File: src/rtl/perf_event_monitor.sv
// perf_event_monitor: cycle counter plus NUM_EVENTS event counters with a
// programmable halt limit, sticky overflow flags, and a snapshot that is
// streamed out one word per beat over valid/ready.
//   clk_i, rst_i (async, active-low)
//   start_i, clear_i, event_i[NUM_EVENTS]   : counting control and strobes
//   snap_req_i, snap_ready_i                 : snapshot request / beat accept
//   snap_valid_o, snap_data_o, snap_idx_o,
//   snap_last_o, busy_o                      : readout stream and status
//   done_o, cycle_cnt_o, ovf_o               : live status
module perf_event_monitor #(
  parameter int unsigned NUM_EVENTS  = 4,
  parameter int unsigned CNT_WIDTH   = 32,
  parameter int unsigned CYCLE_LIMIT = 64,
  parameter int unsigned SATURATE    = 0,
  localparam int unsigned IDX_W      = $clog2(NUM_EVENTS + 1)
) (
  input  logic                  clk_i,
  input  logic                  rst_i,
  input  logic                  start_i,
  input  logic                  clear_i,
  input  logic [NUM_EVENTS-1:0] event_i,
  input  logic                  snap_req_i,
  input  logic                  snap_ready_i,
  output logic                  snap_valid_o,
  output logic [CNT_WIDTH-1:0]  snap_data_o,
  output logic [IDX_W-1:0]      snap_idx_o,
  output logic                  snap_last_o,
  output logic                  busy_o,
  output logic                  done_o,
  output logic [CNT_WIDTH-1:0]  cycle_cnt_o,
  output logic [NUM_EVENTS:0]   ovf_o
);

  localparam int unsigned NCNT = NUM_EVENTS + 1;
  localparam logic [CNT_WIDTH-1:0] LIMIT    = CNT_WIDTH'(CYCLE_LIMIT);
  localparam logic [IDX_W-1:0]     LAST_IDX = IDX_W'(NUM_EVENTS);

  typedef enum logic {
    ST_IDLE,
    ST_SEND
  } state_e;

  // Slot 0 is the cycle counter, slot k+1 is event channel k.
  logic [CNT_WIDTH-1:0] cnt_q    [NCNT];
  logic [CNT_WIDTH-1:0] cnt_d    [NCNT];
  logic [CNT_WIDTH-1:0] shadow_q [NCNT];
  logic [CNT_WIDTH-1:0] shadow_d [NCNT];
  logic [NUM_EVENTS:0]  ovf_q, ovf_d;
  logic [NUM_EVENTS:0]  inc;
  logic                 done_q, done_d;
  logic                 count_en;
  state_e               state_q, state_d;
  logic [IDX_W-1:0]     idx_q, idx_d;

  always_comb begin
    count_en = start_i & ~done_q & ~clear_i;
    inc      = {event_i & {NUM_EVENTS{count_en}}, count_en};
    cnt_d    = cnt_q;
    ovf_d    = ovf_q;
    for (int unsigned i = 0; i < NCNT; i++) begin
      if (clear_i) begin
        cnt_d[i] = '0;
        ovf_d[i] = 1'b0;
      end else if (inc[i]) begin
        if (&cnt_q[i]) begin
          ovf_d[i] = 1'b1;
          if (SATURATE == 0) begin
            cnt_d[i] = '0;
          end
        end else begin
          cnt_d[i] = cnt_q[i] + CNT_WIDTH'(1);
        end
      end
    end

    done_d = done_q;
    if (clear_i) begin
      done_d = 1'b0;
    end else if ((CYCLE_LIMIT != 0) && count_en && (cnt_d[0] == LIMIT)) begin
      done_d = 1'b1;
    end
  end

  always_comb begin
    state_d  = state_q;
    idx_d    = idx_q;
    shadow_d = shadow_q;
    case (state_q)
      ST_IDLE: begin
        if (snap_req_i) begin
          // Registered values only: this edge's increments/clear are excluded.
          shadow_d = cnt_q;
          idx_d    = '0;
          state_d  = ST_SEND;
        end
      end
      ST_SEND: begin
        if (snap_ready_i) begin
          if (idx_q == LAST_IDX) begin
            idx_d   = '0;
            state_d = ST_IDLE;
          end else begin
            idx_d = idx_q + IDX_W'(1);
          end
        end
      end
      default: state_d = ST_IDLE;
    endcase
  end

  always_ff @(posedge clk_i or negedge rst_i) begin
    if (!rst_i) begin
      cnt_q    <= '{default: '0};
      shadow_q <= '{default: '0};
      ovf_q    <= '0;
      done_q   <= 1'b0;
      state_q  <= ST_IDLE;
      idx_q    <= '0;
    end else begin
      cnt_q    <= cnt_d;
      shadow_q <= shadow_d;
      ovf_q    <= ovf_d;
      done_q   <= done_d;
      state_q  <= state_d;
      idx_q    <= idx_d;
    end
  end

  // Readout outputs depend on registered state only, never on snap_ready_i.
  always_comb begin
    snap_valid_o = (state_q == ST_SEND);
    snap_data_o  = snap_valid_o ? shadow_q[idx_q] : '0;
    snap_idx_o   = snap_valid_o ? idx_q : '0;
    snap_last_o  = snap_valid_o && (idx_q == LAST_IDX);
    busy_o       = snap_valid_o;
    done_o       = done_q;
    cycle_cnt_o  = cnt_q[0];
    ovf_o        = ovf_q;
  end

endmodule

File: config.mk
export PLATFORM = ihp-sg13g2
export DESIGN_NAME = perf_event_monitor
export DESIGN_NICKNAME = d
export VERILOG_FILES = /design/src/rtl/perf_event_monitor.sv
export SDC_FILE = /design/constraint.sdc
export NUM_CORES = 1
export LEC_CHECK = 0
export ABC_AREA = 1
export BUFFER_PORTS_ARGS = -buffer_cell sg13g2_buf_2
export CELL_PAD_IN_SITES_DETAIL_PLACEMENT = 1
export CELL_PAD_IN_SITES_GLOBAL_PLACEMENT = 1
export CORE_ASPECT_RATIO = 1.75
export CORE_MARGIN = 20
export CORE_UTILIZATION = 40
export DETAILED_ROUTE_END_ITERATION = 16
export PLACE_DENSITY_LB_ADDON = 0.1
export SLEW_MARGIN = 25
export SYNTH_ARGS = -nofsm -noshare
export SYNTH_HDL_FRONTEND = slang
export SYNTH_SLANG_ARGS = --single-unit
File: constraint.sdc
create_clock -name clk_i -period 3.1 [get_ports clk_i]
set_clock_uncertainty 0.2 [all_clocks]
set_input_delay 0.62 -clock clk_i [delete_from_list [all_inputs] [get_ports clk_i]]
set_output_delay 0.62 -clock clk_i [all_outputs]
set_load 0.005 [all_outputs]
File: ihp-sg13g2_excerpts/config.mk
# Some lines of ihp-sg13g2/config.mk
# The design's config.mk overrides what is set with ?=.
export DONT_USE_CELLS += \
sg13g2_lgcp_1 \
sg13g2_sighold \
sg13g2_slgcp_1 \
sg13g2_dfrbp_2
export IO_PLACER_V ?= Metal2
export IO_PLACER_H ?= Metal3
export CORE_MARGIN ?= 17.5
export PLACE_DENSITY ?= 0.65
export MIN_ROUTING_LAYER    ?= Metal2
export MAX_ROUTING_LAYER    ?= Metal5
File: ihp-sg13g2_excerpts/tech.lef
# Some lines of ihp-sg13g2/lef/sg13g2_tech.lef
LAYER Metal1
  TYPE ROUTING ;
  DIRECTION HORIZONTAL ;
  PITCH 0.42 ;
  WIDTH 0.16 ;
END Metal1
LAYER Metal2
  TYPE ROUTING ;
  DIRECTION VERTICAL ;
  PITCH 0.48 ;
  WIDTH 0.20 ;
END Metal2
LAYER Metal3
  TYPE ROUTING ;
  DIRECTION HORIZONTAL ;
  PITCH 0.42 ;
  WIDTH 0.20 ;
END Metal3
LAYER Metal4
  TYPE ROUTING ;
  DIRECTION VERTICAL ;
  PITCH 0.48 ;
  WIDTH 0.20 ;
END Metal4
LAYER Metal5
  TYPE ROUTING ;
  DIRECTION HORIZONTAL ;
  PITCH 0.42 ;
  WIDTH 0.20 ;
END Metal5
# Some lines of ihp-sg13g2/lef/sg13g2_stdcell.lef
SITE CoreSite
  CLASS CORE ;
  SIZE 0.48 BY 3.78 ;
END CoreSite
File: ihp-sg13g2_excerpts/setRC.tcl
# Some lines of ihp-sg13g2/setRC.tcl
# Resistance in kohm and capacitance in pF, per um of wire. Final timing uses extracted values instead.
set_layer_rc -layer Metal2 -resistance 2.53519E-03 -capacitance 1.69121E-04
set_layer_rc -layer Metal3 -resistance 1.54329E-03 -capacitance 1.82832E-04
set_layer_rc -layer Metal4 -resistance 6.31424E-04 -capacitance 1.66454E-04
set_layer_rc -layer Metal5 -resistance 6.84051E-04 -capacitance 8.57431E-05
set_wire_rc -signal -resistance 2.07259E-03 -capacitance 1.73072E-04
set_wire_rc -clock -resistance 2.48603E-03 -capacitance 1.44812E-04
File: ihp-sg13g2_excerpts/cells.lib
/* Parts of the Liberty data used for synthesis and timing (excerpt, values as in the source). It
   holds, for a selection of cell families, the type with the most instances after synthesis (run
   1). Some cells of the worst setup path after layout (run 1) are included. Delay tables are given
   for some arcs of that path. Where several tables fit an arc's edges, the slowest sets its delay;
   tables that set no delay on this path are left out. Everything else is left out. */
/* ihp-sg13g2/lib/sg13g2_stdcell_typ_1p20V_25C.lib */
library (sg13g2_stdcell_typ_1p20V_25C) {
  delay_model : table_lookup;
  capacitive_load_unit (1,pf);
  leakage_power_unit : "1pW";
  time_unit : "1ns";
  voltage_unit : "1V";
  input_threshold_pct_fall : 50;
  input_threshold_pct_rise : 50;
  nom_temperature : 25;
  nom_voltage : 1.2;
  output_threshold_pct_fall : 50;
  output_threshold_pct_rise : 50;
  slew_lower_threshold_pct_fall : 20;
  slew_lower_threshold_pct_rise : 20;
  slew_upper_threshold_pct_fall : 80;
  slew_upper_threshold_pct_rise : 80;
  operating_conditions (sg13g2_stdcell_typ_1p20V_25C) {
    process : 1;
    temperature : 25;
    voltage : 1.2;
  }
  lu_table_template (TIMING_DELAY_7x7ds1) {
    variable_1 : input_net_transition;
    variable_2 : total_output_net_capacitance;
  }
  cell (sg13g2_a21oi_1) {
    area : 9.072;
    pin (Y) {
      direction : "output";
      function : "!((A1*A2)+B1)";
      timing () {
        related_pin : "B1";
        timing_sense : negative_unate;
        timing_type : combinational;
        when : "(A1 * !A2)";
        cell_rise (TIMING_DELAY_7x7ds1) {
          index_1 ("0.0186, 0.0966, 0.174, 0.3294, 0.6408, 1.263, 2.5074");
          index_2 ("0.001, 0.0234, 0.039, 0.0648, 0.108, 0.18, 0.3");
          values ( \
            "0.0442518, 0.177882, 0.26846, 0.41776, 0.667508, 1.08338, 1.7764", \
            "0.0714742, 0.213119, 0.303945, 0.453705, 0.703854, 1.11994, 1.81422", \
            "0.0880628, 0.246723, 0.338496, 0.488213, 0.738568, 1.15557, 1.84807", \
            "0.110441, 0.306734, 0.407092, 0.56081, 0.811394, 1.22783, 1.92065", \
            "0.141166, 0.397947, 0.520893, 0.695059, 0.958079, 1.3774, 2.0701", \
            "0.181362, 0.523613, 0.681658, 0.900786, 1.2082, 1.66193, 2.36418", \
            "0.233712, 0.687653, 0.901985, 1.1898, 1.58521, 2.13159, 2.91669" \
          );
        }
      }
    }
    pin (A1) {
      direction : "input";
      capacitance : 0.00301392;
    }
    pin (A2) {
      direction : "input";
      capacitance : 0.00304949;
    }
    pin (B1) {
      direction : "input";
      capacitance : 0.00287829;
    }
  }
  cell (sg13g2_dfrbpq_1) {
    area : 48.9888;
    cell_leakage_power : 510.516;
    pin (Q) {
      direction : "output";
      function : "IQ";
    }
    pin (CLK) {
      direction : "input";
      capacitance : 0.00276968;
    }
    pin (D) {
      direction : "input";
      capacitance : 0.00141962;
    }
    pin (RESET_B) {
      direction : "input";
      capacitance : 0.00508666;
    }
    ff (IQ,IQN) {
      clear : "RESET_B'";
      clocked_on : "CLK";
      next_state : "D";
    }
  }
  cell (sg13g2_inv_1) {
    area : 5.4432;
    cell_leakage_power : 63.0032;
    pin (Y) {
      direction : "output";
      function : "!(A)";
    }
    pin (A) {
      direction : "input";
      capacitance : 0.00286745;
    }
  }
  cell (sg13g2_nand4_1) {
    area : 10.8864;
    pin (Y) {
      direction : "output";
      function : "!(A*B*C*D)";
      timing () {
        related_pin : "A";
        timing_sense : negative_unate;
        timing_type : combinational;
        cell_fall (TIMING_DELAY_7x7ds1) {
          index_1 ("0.0186, 0.0966, 0.174, 0.3294, 0.6408, 1.263, 2.5074");
          index_2 ("0.001, 0.0234, 0.039, 0.0648, 0.108, 0.18, 0.3");
          values ( \
            "0.0571422, 0.23621, 0.358715, 0.560983, 0.899797, 1.46363, 2.40448", \
            "0.0832838, 0.269501, 0.392465, 0.595222, 0.934148, 1.49842, 2.43911", \
            "0.101703, 0.302745, 0.426483, 0.629321, 0.968394, 1.53301, 2.47339", \
            "0.128065, 0.362824, 0.492718, 0.69756, 1.03638, 1.60097, 2.54196", \
            "0.166688, 0.458366, 0.607765, 0.829731, 1.17673, 1.74079, 2.68016", \
            "0.222943, 0.598115, 0.783269, 1.04512, 1.43144, 2.02012, 2.9652", \
            "0.306275, 0.798252, 1.03454, 1.36326, 1.83016, 2.50546, 3.51282" \
          );
        }
      }
    }
    pin (A) {
      direction : "input";
      capacitance : 0.00287103;
    }
    pin (B) {
      direction : "input";
      capacitance : 0.00301034;
    }
    pin (C) {
      direction : "input";
      capacitance : 0.00302907;
    }
    pin (D) {
      direction : "input";
      capacitance : 0.00299934;
    }
  }
  cell (sg13g2_nor2_1) {
    area : 7.2576;
    cell_leakage_power : 82.9235;
    pin (Y) {
      direction : "output";
      function : "!(A+B)";
    }
    pin (A) {
      direction : "input";
      capacitance : 0.00304068;
    }
    pin (B) {
      direction : "input";
      capacitance : 0.00291906;
    }
  }
  cell (sg13g2_nor3_2) {
    area : 16.3296;
    pin (Y) {
      direction : "output";
      function : "!(A+B+C)";
      timing () {
        related_pin : "C";
        timing_sense : negative_unate;
        timing_type : combinational;
        cell_rise (TIMING_DELAY_7x7ds1) {
          index_1 ("0.0186, 0.0966, 0.174, 0.3294, 0.6408, 1.263, 2.5074");
          index_2 ("0.001, 0.0468, 0.078, 0.1296, 0.216, 0.36, 0.6");
          values ( \
            "0.0462979, 0.253526, 0.390759, 0.617562, 0.997037, 1.62928, 2.68308", \
            "0.0695274, 0.282839, 0.420789, 0.648393, 1.02916, 1.66096, 2.71514", \
            "0.0837911, 0.313448, 0.451341, 0.678827, 1.05892, 1.69223, 2.74592", \
            "0.103388, 0.372808, 0.514885, 0.74282, 1.1224, 1.75539, 2.80949", \
            "0.131708, 0.469908, 0.631673, 0.872589, 1.25616, 1.88833, 2.94145", \
            "0.171893, 0.606864, 0.806901, 1.08925, 1.50625, 2.1514, 3.20189", \
            "0.229713, 0.794729, 1.05377, 1.40776, 1.91268, 2.63493, 3.73142" \
          );
        }
      }
    }
    pin (A) {
      direction : "input";
      capacitance : 0.00575969;
    }
    pin (B) {
      direction : "input";
      capacitance : 0.0057518;
    }
    pin (C) {
      direction : "input";
      capacitance : 0.00557185;
    }
  }
}
==> Yosys cells after proc, flatten, opt, wreduce, memory -nomap -nowiden <==
Cells that the tools add are included.
{ "totals": {"register_bits": 330, "out_inout_bits": 76, "in_bits": 10, "word_cells": 106} }
{ "classes": {"n_lt_le_gt_ge": 1, "bitwise": 7, "eq_ne": 4, "mux": 45, "reduce_logical": 25, "addsub": 6} }
{ "ops": {"columns": ["op", "count"], "rows": [
  ["32-bit 2-to-1 mux", 18],
  ["32-bit by 1-bit adder with 32-bit output (second input constant)", 5],
  ["32-bit AND reduction", 5],
  ["32-bit binary-select mux with 3-bit select", 1],
  ["32-bit by 7-bit == test with 1-bit output (second input constant)", 1],
  ["2-bit nonzero test", 11],
  ["1-bit 2-to-1 mux", 20],
  ["2-bit AND reduction", 7],
  ["3-bit 2-to-1 mux", 4],
  ["3-bit case mux with 2 select lines", 1],
  ["4-bit AND", 1],
  ["4-bit >= comparator (second input constant)", 1],
  ["2-bit inequality test (second input constant)", 2],
  ["3-bit inverter with 4-bit output", 1],
  ["3-bit by 1-bit adder with 3-bit output (second input constant)", 1],
  ["3-bit == test (second input constant)", 1],
  ["1-bit inverter", 3],
  ["1-bit AND", 2],
  ["1-bit logical AND", 2],
  ["1-bit case mux with 2 select lines", 1]
]} }

==> Depth between registers and ports, before layout <==
Gate-level depths: netlist (run 1).
{ "depth": {"ltp_word": 9, "mapped_depth": 28, "ltp_nobuf": 28} }

==> Worst setup path before layout (run 1) <==
Ideal clock, no wire load.
{ "synth_timing": {"kind": "input -> register", "start": "in start_i", "end": "reg cnt_q[126] in the netlist's numbering", "cell_stages": 23, "setup_time_ns": 0.129, "arrival_time_ns": 2.851, "path_buffers": 0, "setup_slack_ns": -0.080, "required_ns": 2.771, "path_cell_list": "nand2_2 -> nor2b_1 -> nand2_2 -> nor2_2 -> nand2_2 -> nor2_1 -> nand2_2 -> nor2_2 -> nand2_2 -> nor2_1 -> nand2_2 -> nor3_2 -> nand2_2 -> nor2b_1 -> nand2_2 -> nor3_2 -> nand4_1 -> nor3_2 -> nand4_1 -> nor3_1 -> and2_1 -> nor2_1 -> nor3_1"} }
{ "synth_via": {"elab_chain_cells": 4} }
{ "synth_rtl": {"columns": ["element", "line", "rtl"], "rows": [
  ["start, declared", "19", "input logic start_i,"],
  ["1-bit AND (2 in series)", "56", "count_en = start_i & ~done_q & ~clear_i;"],
  ["4-bit AND", "57", "inc = {event_i & {NUM_EVENTS{count_en}}, count_en};"],
  ["2-bit nonzero test (no line)", null, null],
  ["end signal, assigned", "120", "cnt_q <= cnt_d;"],
  ["end, declared", "44", "logic [CNT_WIDTH-1:0] cnt_q [NCNT];"]
]} }
No other way between the ends.
A chain may end at the register's enable or synchronous reset.

==> Cells and area after synthesis (run 1), for the excerpt's cell types <==
{ "synth_cell_usage": {"columns": ["cell", "count", "total_area_um2"], "rows": [
  ["dfrbpq_1", 330, 16166.3],
  ["inv_1", 264, 1437.0],
  ["nor2_1", 248, 1799.9],
  ["a21oi_1", 130, 1179.4],
  ["nand4_1", 30, 326.6],
  ["nor3_2", 9, 147.0],
  ["types not in the excerpt (27)", 808, 7244.8],
  ["all cells", 1819, 28300.9]
]} }

==> Slew, load and delay along the final worst setup path (run 1) <==
With extracted wires. A load is pins plus wire; the timer also models wire resistance, so a delay can differ from the table's value at that load.
{ "layout_path_start": {"kind": "input -> register", "port_arrival_ns": 0.6200} }
{ "layout_path_arcs": {"columns": ["cell", "arc", "edges", "wire_delay_in_ns", "input_transition_ns", "load_pF", "cell_delay_ns", "out_arrival_ns"], "rows": [
  ["buf_2", "A->X", "rise->rise", 0.0001, 0.0002, 0.0068, 0.0561, 0.6762],
  ["nand2_2", "A->Y", "rise->fall", 0.0001, 0.0248, 0.0284, 0.0900, 0.7662],
  ["buf_2", "A->X", "fall->fall", 0.0010, 0.0936, 0.0138, 0.1134, 0.8807],
  ["nor2_2", "B->Y", "fall->rise", 0.0001, 0.0351, 0.0147, 0.0788, 0.9595],
  ["nand4_1", "A->Y", "rise->fall", 0.0002, 0.0786, 0.0101, 0.1520, 1.1118],
  ["nor3_2", "C->Y", "fall->rise", 0.0001, 0.1464, 0.0066, 0.1062, 1.2180],
  ["nand4_1", "A->Y", "rise->fall", 0.0000, 0.0947, 0.0128, 0.1802, 1.3983],
  ["nor3_2", "C->Y", "fall->rise", 0.0002, 0.1743, 0.0086, 0.1222, 1.5206],
  ["nand4_1", "A->Y", "rise->fall", 0.0000, 0.1092, 0.0051, 0.1209, 1.6416],
  ["buf_2", "A->X", "fall->fall", 0.0000, 0.1050, 0.0151, 0.1192, 1.7608],
  ["nor3_2", "C->Y", "fall->rise", 0.0002, 0.0373, 0.0078, 0.0830, 1.8440],
  ["nand4_1", "A->Y", "rise->fall", 0.0001, 0.0868, 0.0125, 0.1751, 2.0191],
  ["nor3_2", "C->Y", "fall->rise", 0.0002, 0.1741, 0.0095, 0.1263, 2.1456],
  ["nand3_1", "A->Y", "rise->fall", 0.0001, 0.1135, 0.0130, 0.1541, 2.2999],
  ["nor3_2", "C->Y", "fall->rise", 0.0001, 0.1382, 0.0098, 0.1197, 2.4197],
  ["buf_2", "A->X", "rise->rise", 0.0000, 0.1100, 0.0255, 0.1358, 2.5555],
  ["buf_1", "A->X", "rise->rise", 0.0005, 0.0636, 0.0104, 0.0964, 2.6524],
  ["nand2_2", "A->Y", "rise->fall", 0.0002, 0.0516, 0.0078, 0.0527, 2.7053],
  ["nand2_1", "A->Y", "fall->rise", 0.0000, 0.0399, 0.0035, 0.0362, 2.7416],
  ["nor2_1", "A->Y", "rise->fall", 0.0000, 0.0480, 0.0062, 0.0487, 2.7903],
  ["a21oi_1", "B1->Y", "fall->rise", 0.0000, 0.0342, 0.0049, 0.0735, 2.8638],
  ["nand3_1", "C->Y", "rise->fall", 0.0000, 0.0680, 0.0038, 0.0908, 2.9547],
  ["o21ai_1", "B1->Y", "fall->rise", 0.0000, 0.0617, 0.0028, 0.0466, 3.0013]
]} }
{ "layout_capture": {"arrival_time_ns": 3.0013, "required_ns": 3.0491, "setup_slack_ns": 0.0478} }

==> tab_implementation.tex, run 1 <==
\begin{tabular}{lr}
\hline
Metric & Value \\
\hline
\multicolumn{2}{l}{\textbf{Finish}} \\
Top library cells by usage in the layout, fill and taps aside & sg13g2\_dfrbpq\_1 (329), sg13g2\_inv\_1 (264), sg13g2\_buf\_1 (261), sg13g2\_nor2\_1 (246), sg13g2\_o21ai\_1 (207) \\
Commonest non-fill, non-tap cell in the layout & sg13g2\_dfrbpq\_1 \\
Final Instance Area & between 0.03 and 0.04 mm² \\
Fraction of final layout cells sized beyond drive strength 1 & 0.1058 \\
Number of antenna cells inserted & 0 \\
Number of standard cells in the layout, taps in and fillers out & roughly 2100 \\
Synthesis-to-layout area growth & 16.49\% \\
Net count reported at finish & between 2000 and 2500 \\
\multicolumn{2}{l}{\textbf{STA}} \\
Fmax achieved & between 300 and 400 MHz \\
Time the final worst path needs with I/O delays and setup & 3.052 ns \\
Slew at the pin with the worst max-slew slack & around 0.65 ns \\
Final Setup Violations & 0 \\
Hold WS & slightly above 0.09 ns \\
Final number of hold-violating endpoints & 0 \\
Number of max-fanout violations in the final report & 0 \\
RSZ-0062 raised after global routing & true \\
Final max-slew violation count & 0 \\
Worst slew margin & 0.7399 \\
Final critical-path share of the clock period & 0.9846 \\
\multicolumn{2}{l}{\textbf{Worst setup path}} \\
Maximum fanout along the worst path & 5 \\
Kind of critical path & in -> reg \\
Critical path startpoint category & input port \\
Data arrival time of the worst path & approximately 3 ns \\
Worst setup EP type & flop \\
CP Data Required Time & just over 3 ns \\
\multicolumn{2}{l}{\textbf{Detailed routing}} \\
Via count & between 10000 and 15000 \\
Post-DR wirelength/cell & roughly 33 µm \\
Drt initial violations & $\sim$550 \\
Total length of routed wires & 69180 µm \\
Wl on Metal2 & about 41000 µm \\
First-pass iteration count of the detailed router & 4 \\
Mean number of vias per cell & approximately 6.2 \\
Metal3 Routed Length & 26910 µm \\
Metal4 routed wirelength & 980 µm \\
DRC & 0 \\
DRT antenna net count & 0 \\
\multicolumn{2}{l}{\textbf{Floorplan}} \\
Boundary Pins & 86 \\
Std cell rows & 92 \\
Area inside the core boundary & roughly 0.070 mm² \\
Die Span X & between 200 and 250 µm \\
\# Taps & 0 \\
Full die area & between 0.09 and 0.1 mm² \\
Y dimension of the die & between 300 and 400 µm \\
Initial core utilization & 0.4056 \\
\multicolumn{2}{l}{\textbf{Global route}} \\
Global-route wire length before repair & between 100000 and 150000 µm \\
Combined global-route utilization of all metal layers & 0.09659 \\
Grt Metal4 use & 0.0002276 \\
Number of global-route vias before repair & approximately 14000 \\
Layer with the highest usage after global routing & Metal2 \\
Pin count of the biggest net entering global routing & 9 \\
Gr ovfl total & 0 \\
Metal3 track demand over resource in global routing & 0.1324 \\
Antenna violations before repair & 0 \\
GR Metal2 Demand/Resource & 0.2680 \\
\multicolumn{2}{l}{\textbf{Pwr}} \\
Switching fraction of total power & 0.2372 \\
Pwr Density & between 400 and 500 mW/mm² \\
Largest vdd supply drop & 0.008767 V \\
Share of total power in the clock network & 0.295 \\
Switching power total & 3.262 mW \\
Sequential cell fraction of total power & 0.522 \\
Int Pwr & 10.49 mW \\
Static Leakage & between 2000 and 2500 nW \\
Total Power & 13.75 mW \\
Combinational Power Share & 0.183 \\
\multicolumn{2}{l}{\textbf{Clock tree}} \\
CTS H-tree lvls & 3 \\
Number of CTS-inserted buffers & around 50 \\
Clock Sink Count & 330 \\
Clock latency at the later pin of the worst-skew pair & roughly 0.28 ns \\
Maximum count of clock buffers along a single path & 3 \\
Number of hold buffers added after CTS & 0 \\
Clock tree root driver cell & sg13g2\_buf\_16 \\
TritonCTS clock tree & built \\
Post-CTS clock slew at the launch and capture registers of the worst setup and hold paths & roughly 0.02 ns \\
\multicolumn{2}{l}{\textbf{Placed design}} \\
Cells after DPL & between 2000 and 2500 \\
RD Place Congestion & 0.5148 \\
Detailed placer's ending HPWL & 55320 µm \\
Post-Place Cell Area & roughly 0.03 mm² \\
Count of input and output buffers & 85 \\
\multicolumn{2}{l}{\textbf{Synthesis}} \\
Xor and xnor area share after synthesis & 0.002052 \\
Number of nets produced by synthesis & 1829 \\
Simple-gate share of the synthesized area & 0.2196 \\
Synthesized instance count & $\sim$1800 \\
Total of warnings raised by yosys & 1 \\
Number of library cell types mapped by synthesis & 33 \\
Average cell area after synthesis & roughly 16 µm² \\
Post-synthesis sequential area ratio & 0.5712 \\
Post-synthesis compound-gate area fraction & 0.1098 \\
Combinational family with the most area after synthesis & simple AND/OR/NAND/NOR gates \\
Share of cell area taken by muxes after synthesis & 0.01225 \\
Netlist area before placement & approximately 0.028 mm² \\
Synthesis-stage register bit count & 330 \\
\multicolumn{2}{l}{\textbf{Min path}} \\
Classification of the worst-slack hold path & reg -> reg \\
\multicolumn{2}{l}{\textbf{Run status}} \\
Run status & finished clean \\
\multicolumn{2}{l}{\textbf{Run}} \\
Max\_cap viols & 0 \\
\hline
\end{tabular}
==> Yosys cell counts <==
| cell type | instances | area share |
|---|---|---|
| sg13g2_dfrbpq_1 | 330 | 0.57 |
| sg13g2_mux2_1 | 18 | 0.012 |
| sg13g2_nor3_2 | 9 | 0.0052 |
| sg13g2_nor2_2 | 9 | 0.0035 |
| sg13g2_nand3_1 | 59 | 0.019 |
| sg13g2_and3_1 | 7 | 0.0031 |
| sg13g2_a21oi_1 | 130 | 0.042 |
| sg13g2_nand2_1 | 168 | 0.043 |
| sg13g2_inv_4 | 2 | 0.00077 |
| sg13g2_o21ai_1 | 207 | 0.066 |
| sg13g2_nor2b_2 | 9 | 0.0040 |
| sg13g2_inv_1 | 264 | 0.051 |
| sg13g2_or4_1 | 2 | 0.0010 |
| sg13g2_buf_16 | 1 | 0.0016 |
| sg13g2_a22oi_1 | 2 | 0.00077 |
| sg13g2_xnor2_1 | 3 | 0.0015 |
| sg13g2_buf_1 | 114 | 0.029 |
| sg13g2_xor2_1 | 1 | 0.00051 |
| sg13g2_inv_2 | 2 | 0.00051 |
| sg13g2_nand2b_2 | 1 | 0.00051 |
| sg13g2_a221oi_1 | 2 | 0.0010 |
| sg13g2_and2_1 | 3 | 0.00096 |
| sg13g2_nand3b_1 | 5 | 0.0022 |
| sg13g2_nand2_2 | 10 | 0.0038 |
| sg13g2_nor2_1 | 248 | 0.064 |
| sg13g2_mux2_2 | 1 | 0.00071 |
| sg13g2_nor3_1 | 144 | 0.046 |
| sg13g2_nand2b_1 | 6 | 0.0019 |
| sg13g2_buf_4 | 1 | 0.00051 |
| sg13g2_buf_8 | 2 | 0.0017 |
| sg13g2_nor2b_1 | 19 | 0.0061 |
| sg13g2_nand4_1 | 30 | 0.012 |
| sg13g2_nor4_1 | 10 | 0.0038 |
==> cells by family after synthesis <==
group / count (synthesis)
XOR/XNOR: 4
AND/OR/NAND/NOR: 739
multiplexers: 19
flip-flops: 330
buffers and inverters: 386
AO/OA/AOI/OAI: 341
==> per-stage QoR <==
stage | setup TNS (ns) | setup WS, ns | util
2_1_floorplan | 0 | 0.005877 | -
3_3_place_gp | -0.9948 | -0.1717 | 0.4320
3_5_place_dp | -1.976 | -0.2544 | 0.4320
4_1_cts | 0 | 0.04415 | 0.4697
5_1_grt | -0.08223 | -0.08223 | 0.4725
6_report | 0 | 0.04779 | 0.4725
==> critical path, cell delays in order <==
cell	delay, ns
sg13g2_buf_2	0.06
sg13g2_nand2_2	0.09
sg13g2_buf_2	0.11
sg13g2_nor2_2	0.08
sg13g2_nand4_1	0.15
sg13g2_nor3_2	0.11
sg13g2_nand4_1	0.18
sg13g2_nor3_2	0.12
sg13g2_nand4_1	0.12
sg13g2_buf_2	0.12
sg13g2_nor3_2	0.08
sg13g2_nand4_1	0.18
sg13g2_nor3_2	0.13
sg13g2_nand3_1	0.15
sg13g2_nor3_2	0.12
sg13g2_buf_2	0.14
sg13g2_buf_1	0.10
sg13g2_nand2_2	0.05
sg13g2_nand2_1	0.04
sg13g2_nor2_1	0.05
sg13g2_a21oi_1	0.07
sg13g2_nand3_1	0.09
sg13g2_o21ai_1	0.05
==> sequential cells by signal, summed over array words and instances, names as in the netlist <==
name / flops
done_o: 1
shadow_q: 160
ovf_o: 5
idx_q: 3
cnt_q: 128
busy_o: 1
cycle_cnt_o: 32
==> metal layers <==
| metal | vias up | part of all wire |
|---|---|---|
| Metal1 | 6784 | - |
| Metal2 | 6232 | 0.60 |
| Metal3 | 138 | 0.39 |
| Metal4 | 2 | 0.014 |
| Metal5 | - | 0.00042 |
==> cell type report <==
class,instances,area [µm²]
clock buffer,58,2631
sequential,330,16170
fill,4785,36810
inverter,268,1473
timing repair buffer,367,2892
multi-input combinational,1103,9803
==> power groups by stage <==
stage	registers [mW]	logic [mW]	clock network [mW]
3_5_place_dp	7.22	2.52	0
5_1_grt	7.22	2.83	4.25
2_1_floorplan	7.14	1.29	0
6_report	7.17	2.52	4.06
3_3_place_gp	7.20	2.48	0
4_1_cts	7.18	2.54	4.09
==> worst paths after layout <==
kind	start	to	slack [ns]	depth (start not counted)
setup / recovery	start_i	done_o	0.05	23
hold / removal	ovf_o[3]	ovf_o[3]	0.09	2
setup reg to reg	done_o	done_o	0.20	23
hold reg to reg	ovf_o[3]	ovf_o[3]	0.09	2
max in group asynchronous	rst_i	cycle_cnt_o[14]	1.41	5
min in group asynchronous	rst_i	cnt_q[59]	0.60	2
==> repair_timing <==
action,4_1_cts,5_1_grt
setup buffers,0,16
resized for setup,0,18
hold endpoints to repair,0,0
endpoints found under the setup margin,0,13
Power figures use the tool's default switching activity.
==> run 2, diff against run 1 <==
--- a/config.mk
+++ b/config.mk
@@ -13,7 +13,7 @@
 export CORE_MARGIN = 20
 export CORE_UTILIZATION = 40
 export DETAILED_ROUTE_END_ITERATION = 16
-export PLACE_DENSITY_LB_ADDON = 0.1
+export PLACE_DENSITY = 0.72
 export SLEW_MARGIN = 25
 export SYNTH_ARGS = -nofsm -noshare
 export SYNTH_HDL_FRONTEND = slang
==> run 2 against run 1 <==
Routed wire length decreased by 5.3%; power down 0.33%; utilization decreased by 0.18 points; first-iteration DRC count is 53% higher; combinational power down 2%; critical endpoint is now cnt_q[124]; largest power group unchanged.
==> tab_implementation.tex, run 2 (synthesis results as in run 1) <==
\begin{tabular}{lr}
\hline
Metric & Value \\
\hline
\multicolumn{2}{l}{\textbf{Worst setup path}} \\
Worst-case register-to-register setup slack & 0.26 ns (was 0.20 ns) \\
Data arrival time of the worst path & 2.87 ns (was 3.00 ns) \\
Maximum fanout along the worst path & 4 (was 5) \\
Kind of critical path & in -> reg (unchanged) \\
Count of cells along the worst register-to-register path & 27 (was 23) \\
Critical path startpoint category & input port (unchanged) \\
CP Data Required Time & 3.05 ns (about the same) \\
Worst setup EP type & flop (unchanged) \\
\multicolumn{2}{l}{\textbf{Floorplan}} \\
Die Span X & 241.1 µm (unchanged) \\
Area inside the core boundary & 0.06977 mm² (unchanged) \\
Boundary Pins & 86 (unchanged) \\
Y dimension of the die & 391.9 µm (unchanged) \\
Full die area & 0.09447 mm² (unchanged) \\
Std cell rows & 92 (unchanged) \\
Initial core utilization & 0.4056 (unchanged) \\
\# Taps & 0 (unchanged) \\
\multicolumn{2}{l}{\textbf{Placed design}} \\
Cells after DPL & 2052 (unchanged) \\
Detailed placer's ending HPWL & 52270 µm (was 55320 µm) \\
RD Place Congestion & 0.5213 (was 0.5148) \\
Post-placement worst setup slack & -0.1274 ns (was -0.2544 ns) \\
Count of input and output buffers & 85 (unchanged) \\
\multicolumn{2}{l}{\textbf{Detailed routing}} \\
Total length of routed wires & 65510 µm (was 69180 µm) \\
DRC & 0 (unchanged) \\
Metal4 routed wirelength & 1481 µm (was 980 µm) \\
Wl on Metal2 & 39520 µm (was 41260 µm) \\
Metal3 Routed Length & 24510 µm (was 26910 µm) \\
First-pass iteration count of the detailed router & 4 (unchanged) \\
Post-DR wirelength/cell & 31.00 µm (was 32.54 µm) \\
Drt initial violations & 847 (was 553) \\
Mean number of vias per cell & 6.244 (was 6.188) \\
Via count & 13190 (was 13160) \\
DRT antenna net count & 0 (unchanged) \\
\multicolumn{2}{l}{\textbf{STA}} \\
Time the final worst path needs with I/O delays and setup & 2.917 ns (was 3.052 ns) \\
Final worst-path setup slack & 0.1829 ns (was 0.04779 ns) \\
Fmax achieved & 342.8 MHz (was 327.6 MHz) \\
Worst slew margin & 0.8360 (was 0.7399) \\
RSZ-0062 raised after global routing & true (unchanged) \\
Final number of hold-violating endpoints & 0 (unchanged) \\
Number of max-fanout violations in the final report & 0 (unchanged) \\
Final Setup Violations & 0 (unchanged) \\
Slew at the pin with the worst max-slew slack & 0.4112 ns (was 0.6523 ns) \\
Final max-slew violation count & 0 (unchanged) \\
Hold WS & 0.09065 ns (was 0.09176 ns) \\
Final critical-path share of the clock period & 0.9410 (was 0.9846) \\
\multicolumn{2}{l}{\textbf{Pwr}} \\
Total Power & 13.71 mW (was 13.75 mW) \\
Pwr Density & 417.3 mW/mm² (was 417.1 mW/mm²) \\
Static Leakage & 2291 nW (was 2278 nW) \\
Largest vdd supply drop & 0.009610 V (was 0.008767 V) \\
\multicolumn{2}{l}{\textbf{Clock tree}} \\
Post-CTS clock slew at the launch and capture registers of the worst setup and hold paths & 0.03 ns (was 0.02 ns) \\
CTS H-tree lvls & 3 (unchanged) \\
Number of CTS-inserted buffers & 51 (unchanged) \\
Maximum count of clock buffers along a single path & 3 (unchanged) \\
TritonCTS clock tree & built (unchanged) \\
Clock tree root driver cell & sg13g2\_buf\_16 (unchanged) \\
Clock latency at the later pin of the worst-skew pair & 0.28 ns (about the same) \\
Clock Sink Count & 330 (unchanged) \\
Number of hold buffers added after CTS & 0 (unchanged) \\
\multicolumn{2}{l}{\textbf{Finish}} \\
Fraction of the core area covered by cells at the end of the flow & 0.4707 (was 0.4725) \\
Number of standard cells in the layout, taps in and fillers out & 2113 (was 2126) \\
Number of antenna cells inserted & 0 (unchanged) \\
Number of flip-flops under the largest register name & 160 (unchanged) \\
Net count reported at finish & 2118 (was 2131) \\
Top library cells by usage in the layout, fill and taps aside & sg13g2\_dfrbpq\_1 (328), sg13g2\_inv\_1 (264), sg13g2\_buf\_1 (251), sg13g2\_nor2\_1 (248), sg13g2\_o21ai\_1 (207) (was sg13g2\_dfrbpq\_1 (329), sg13g2\_inv\_1 (264), sg13g2\_buf\_1 (261), sg13g2\_nor2\_1 (246), sg13g2\_o21ai\_1 (207)) \\
Commonest non-fill, non-tap cell in the layout & sg13g2\_dfrbpq\_1 (unchanged) \\
Fraction of final layout cells sized beyond drive strength 1 & 0.1018 (was 0.1058) \\
Synthesis-to-layout area growth & 16.04\% (was 16.49\%) \\
Top reg by flops & shadow\_q (unchanged) \\
\multicolumn{2}{l}{\textbf{Global route}} \\
Number of global-route vias before repair & 13750 (was 13830) \\
Combined global-route utilization of all metal layers & 0.09177 (was 0.09659) \\
Antenna violations before repair & 1 (was 0) \\
Gr ovfl total & 0 (unchanged) \\
Pin count of the biggest net entering global routing & 9 (unchanged) \\
Global-route wire length before repair & 100300 µm (was 103100 µm) \\
\multicolumn{2}{l}{\textbf{Run status}} \\
Run status & finished clean (unchanged) \\
\multicolumn{2}{l}{\textbf{Min path}} \\
Worst hold stages & 2 (unchanged) \\
Classification of the worst-slack hold path & reg -> reg (unchanged) \\
\multicolumn{2}{l}{\textbf{Run}} \\
Max\_cap viols & 0 (unchanged) \\
\hline
\end{tabular}
run 2: changes by cell type in the layout (fill, tap and decap cells not counted), sizes merged:
cell	previous run	this run
buf	425	412
run 2: worst max-delay path, stage by stage:
cell and delay [ns]:
sg13g2_buf_2 0.06, sg13g2_nand2_2 0.05, sg13g2_buf_8 0.10, sg13g2_buf_1 0.08, sg13g2_nor2b_2 0.07, sg13g2_nand2_2 0.07
sg13g2_nor2_2 0.07, sg13g2_nand2_2 0.05, sg13g2_nor2_1 0.09, sg13g2_nand2_2 0.07, sg13g2_nor2_2 0.07, sg13g2_nand2_2 0.06
sg13g2_nor2_1 0.11, sg13g2_nand2_2 0.08, sg13g2_nor3_2 0.10, sg13g2_nand2_2 0.07, sg13g2_nor2b_2 0.07, sg13g2_nand2_2 0.06
sg13g2_nor3_2 0.08, sg13g2_nand4_1 0.15, sg13g2_nor3_2 0.13, sg13g2_nand4_1 0.16, sg13g2_buf_1 0.13, sg13g2_nor2_1 0.12
sg13g2_nor2_1 0.06, sg13g2_nor3_1 0.08
run 2: what timing repair did:
item                       in CTS  in global routing
resized for setup               0                  8
hold endpoints to repair        0                  0
setup endpoints to repair       0                  7
setup buffers                   0                  3
run 2: final timing paths:
check | start | endpoint
max reg2reg | cnt_q[66] | cnt_q[94]
max in group asynchronous | rst_i | cnt_q[62]
min | ovf_o[3] | ovf_o[3]
min reg2reg | ovf_o[3] | ovf_o[3]
min in group asynchronous | rst_i | cnt_q[12]
max | start_i | cnt_q[124]
run 2: layout make-up:
class | count | area (µm²)
Timing Repair Buffer | 354 | 2800
Multi-Input combinational cell | 1103 | 9767
Inverter | 268 | 1473
Clock buffer | 58 | 2631
Fill cell | 4731 | 36930
Sequential cell | 330 | 16170
run 2: per-layer routing:
metal,part of all wire,track usage
Metal2,0.60,0.2607
Metal3,0.37,0.1198
Metal4,0.023,0.001593
Metal5,0,0
run 2: power breakdown:
group / switching [mW] / internal (mW)
Clock: 1.34 / 2.72
Sequential: 0.218 / 6.96
Combinational: 1.67 / 0.803
run 2: stage by stage:
stage                      TNS [ns]  cell area (µm²)
after floorplan                   0            28320
after global placement      -0.2925            30160
after detailed placement    -0.9113            30160
after CTS                         0            32790
after global routing      -0.002332            32840
final                             0            32840
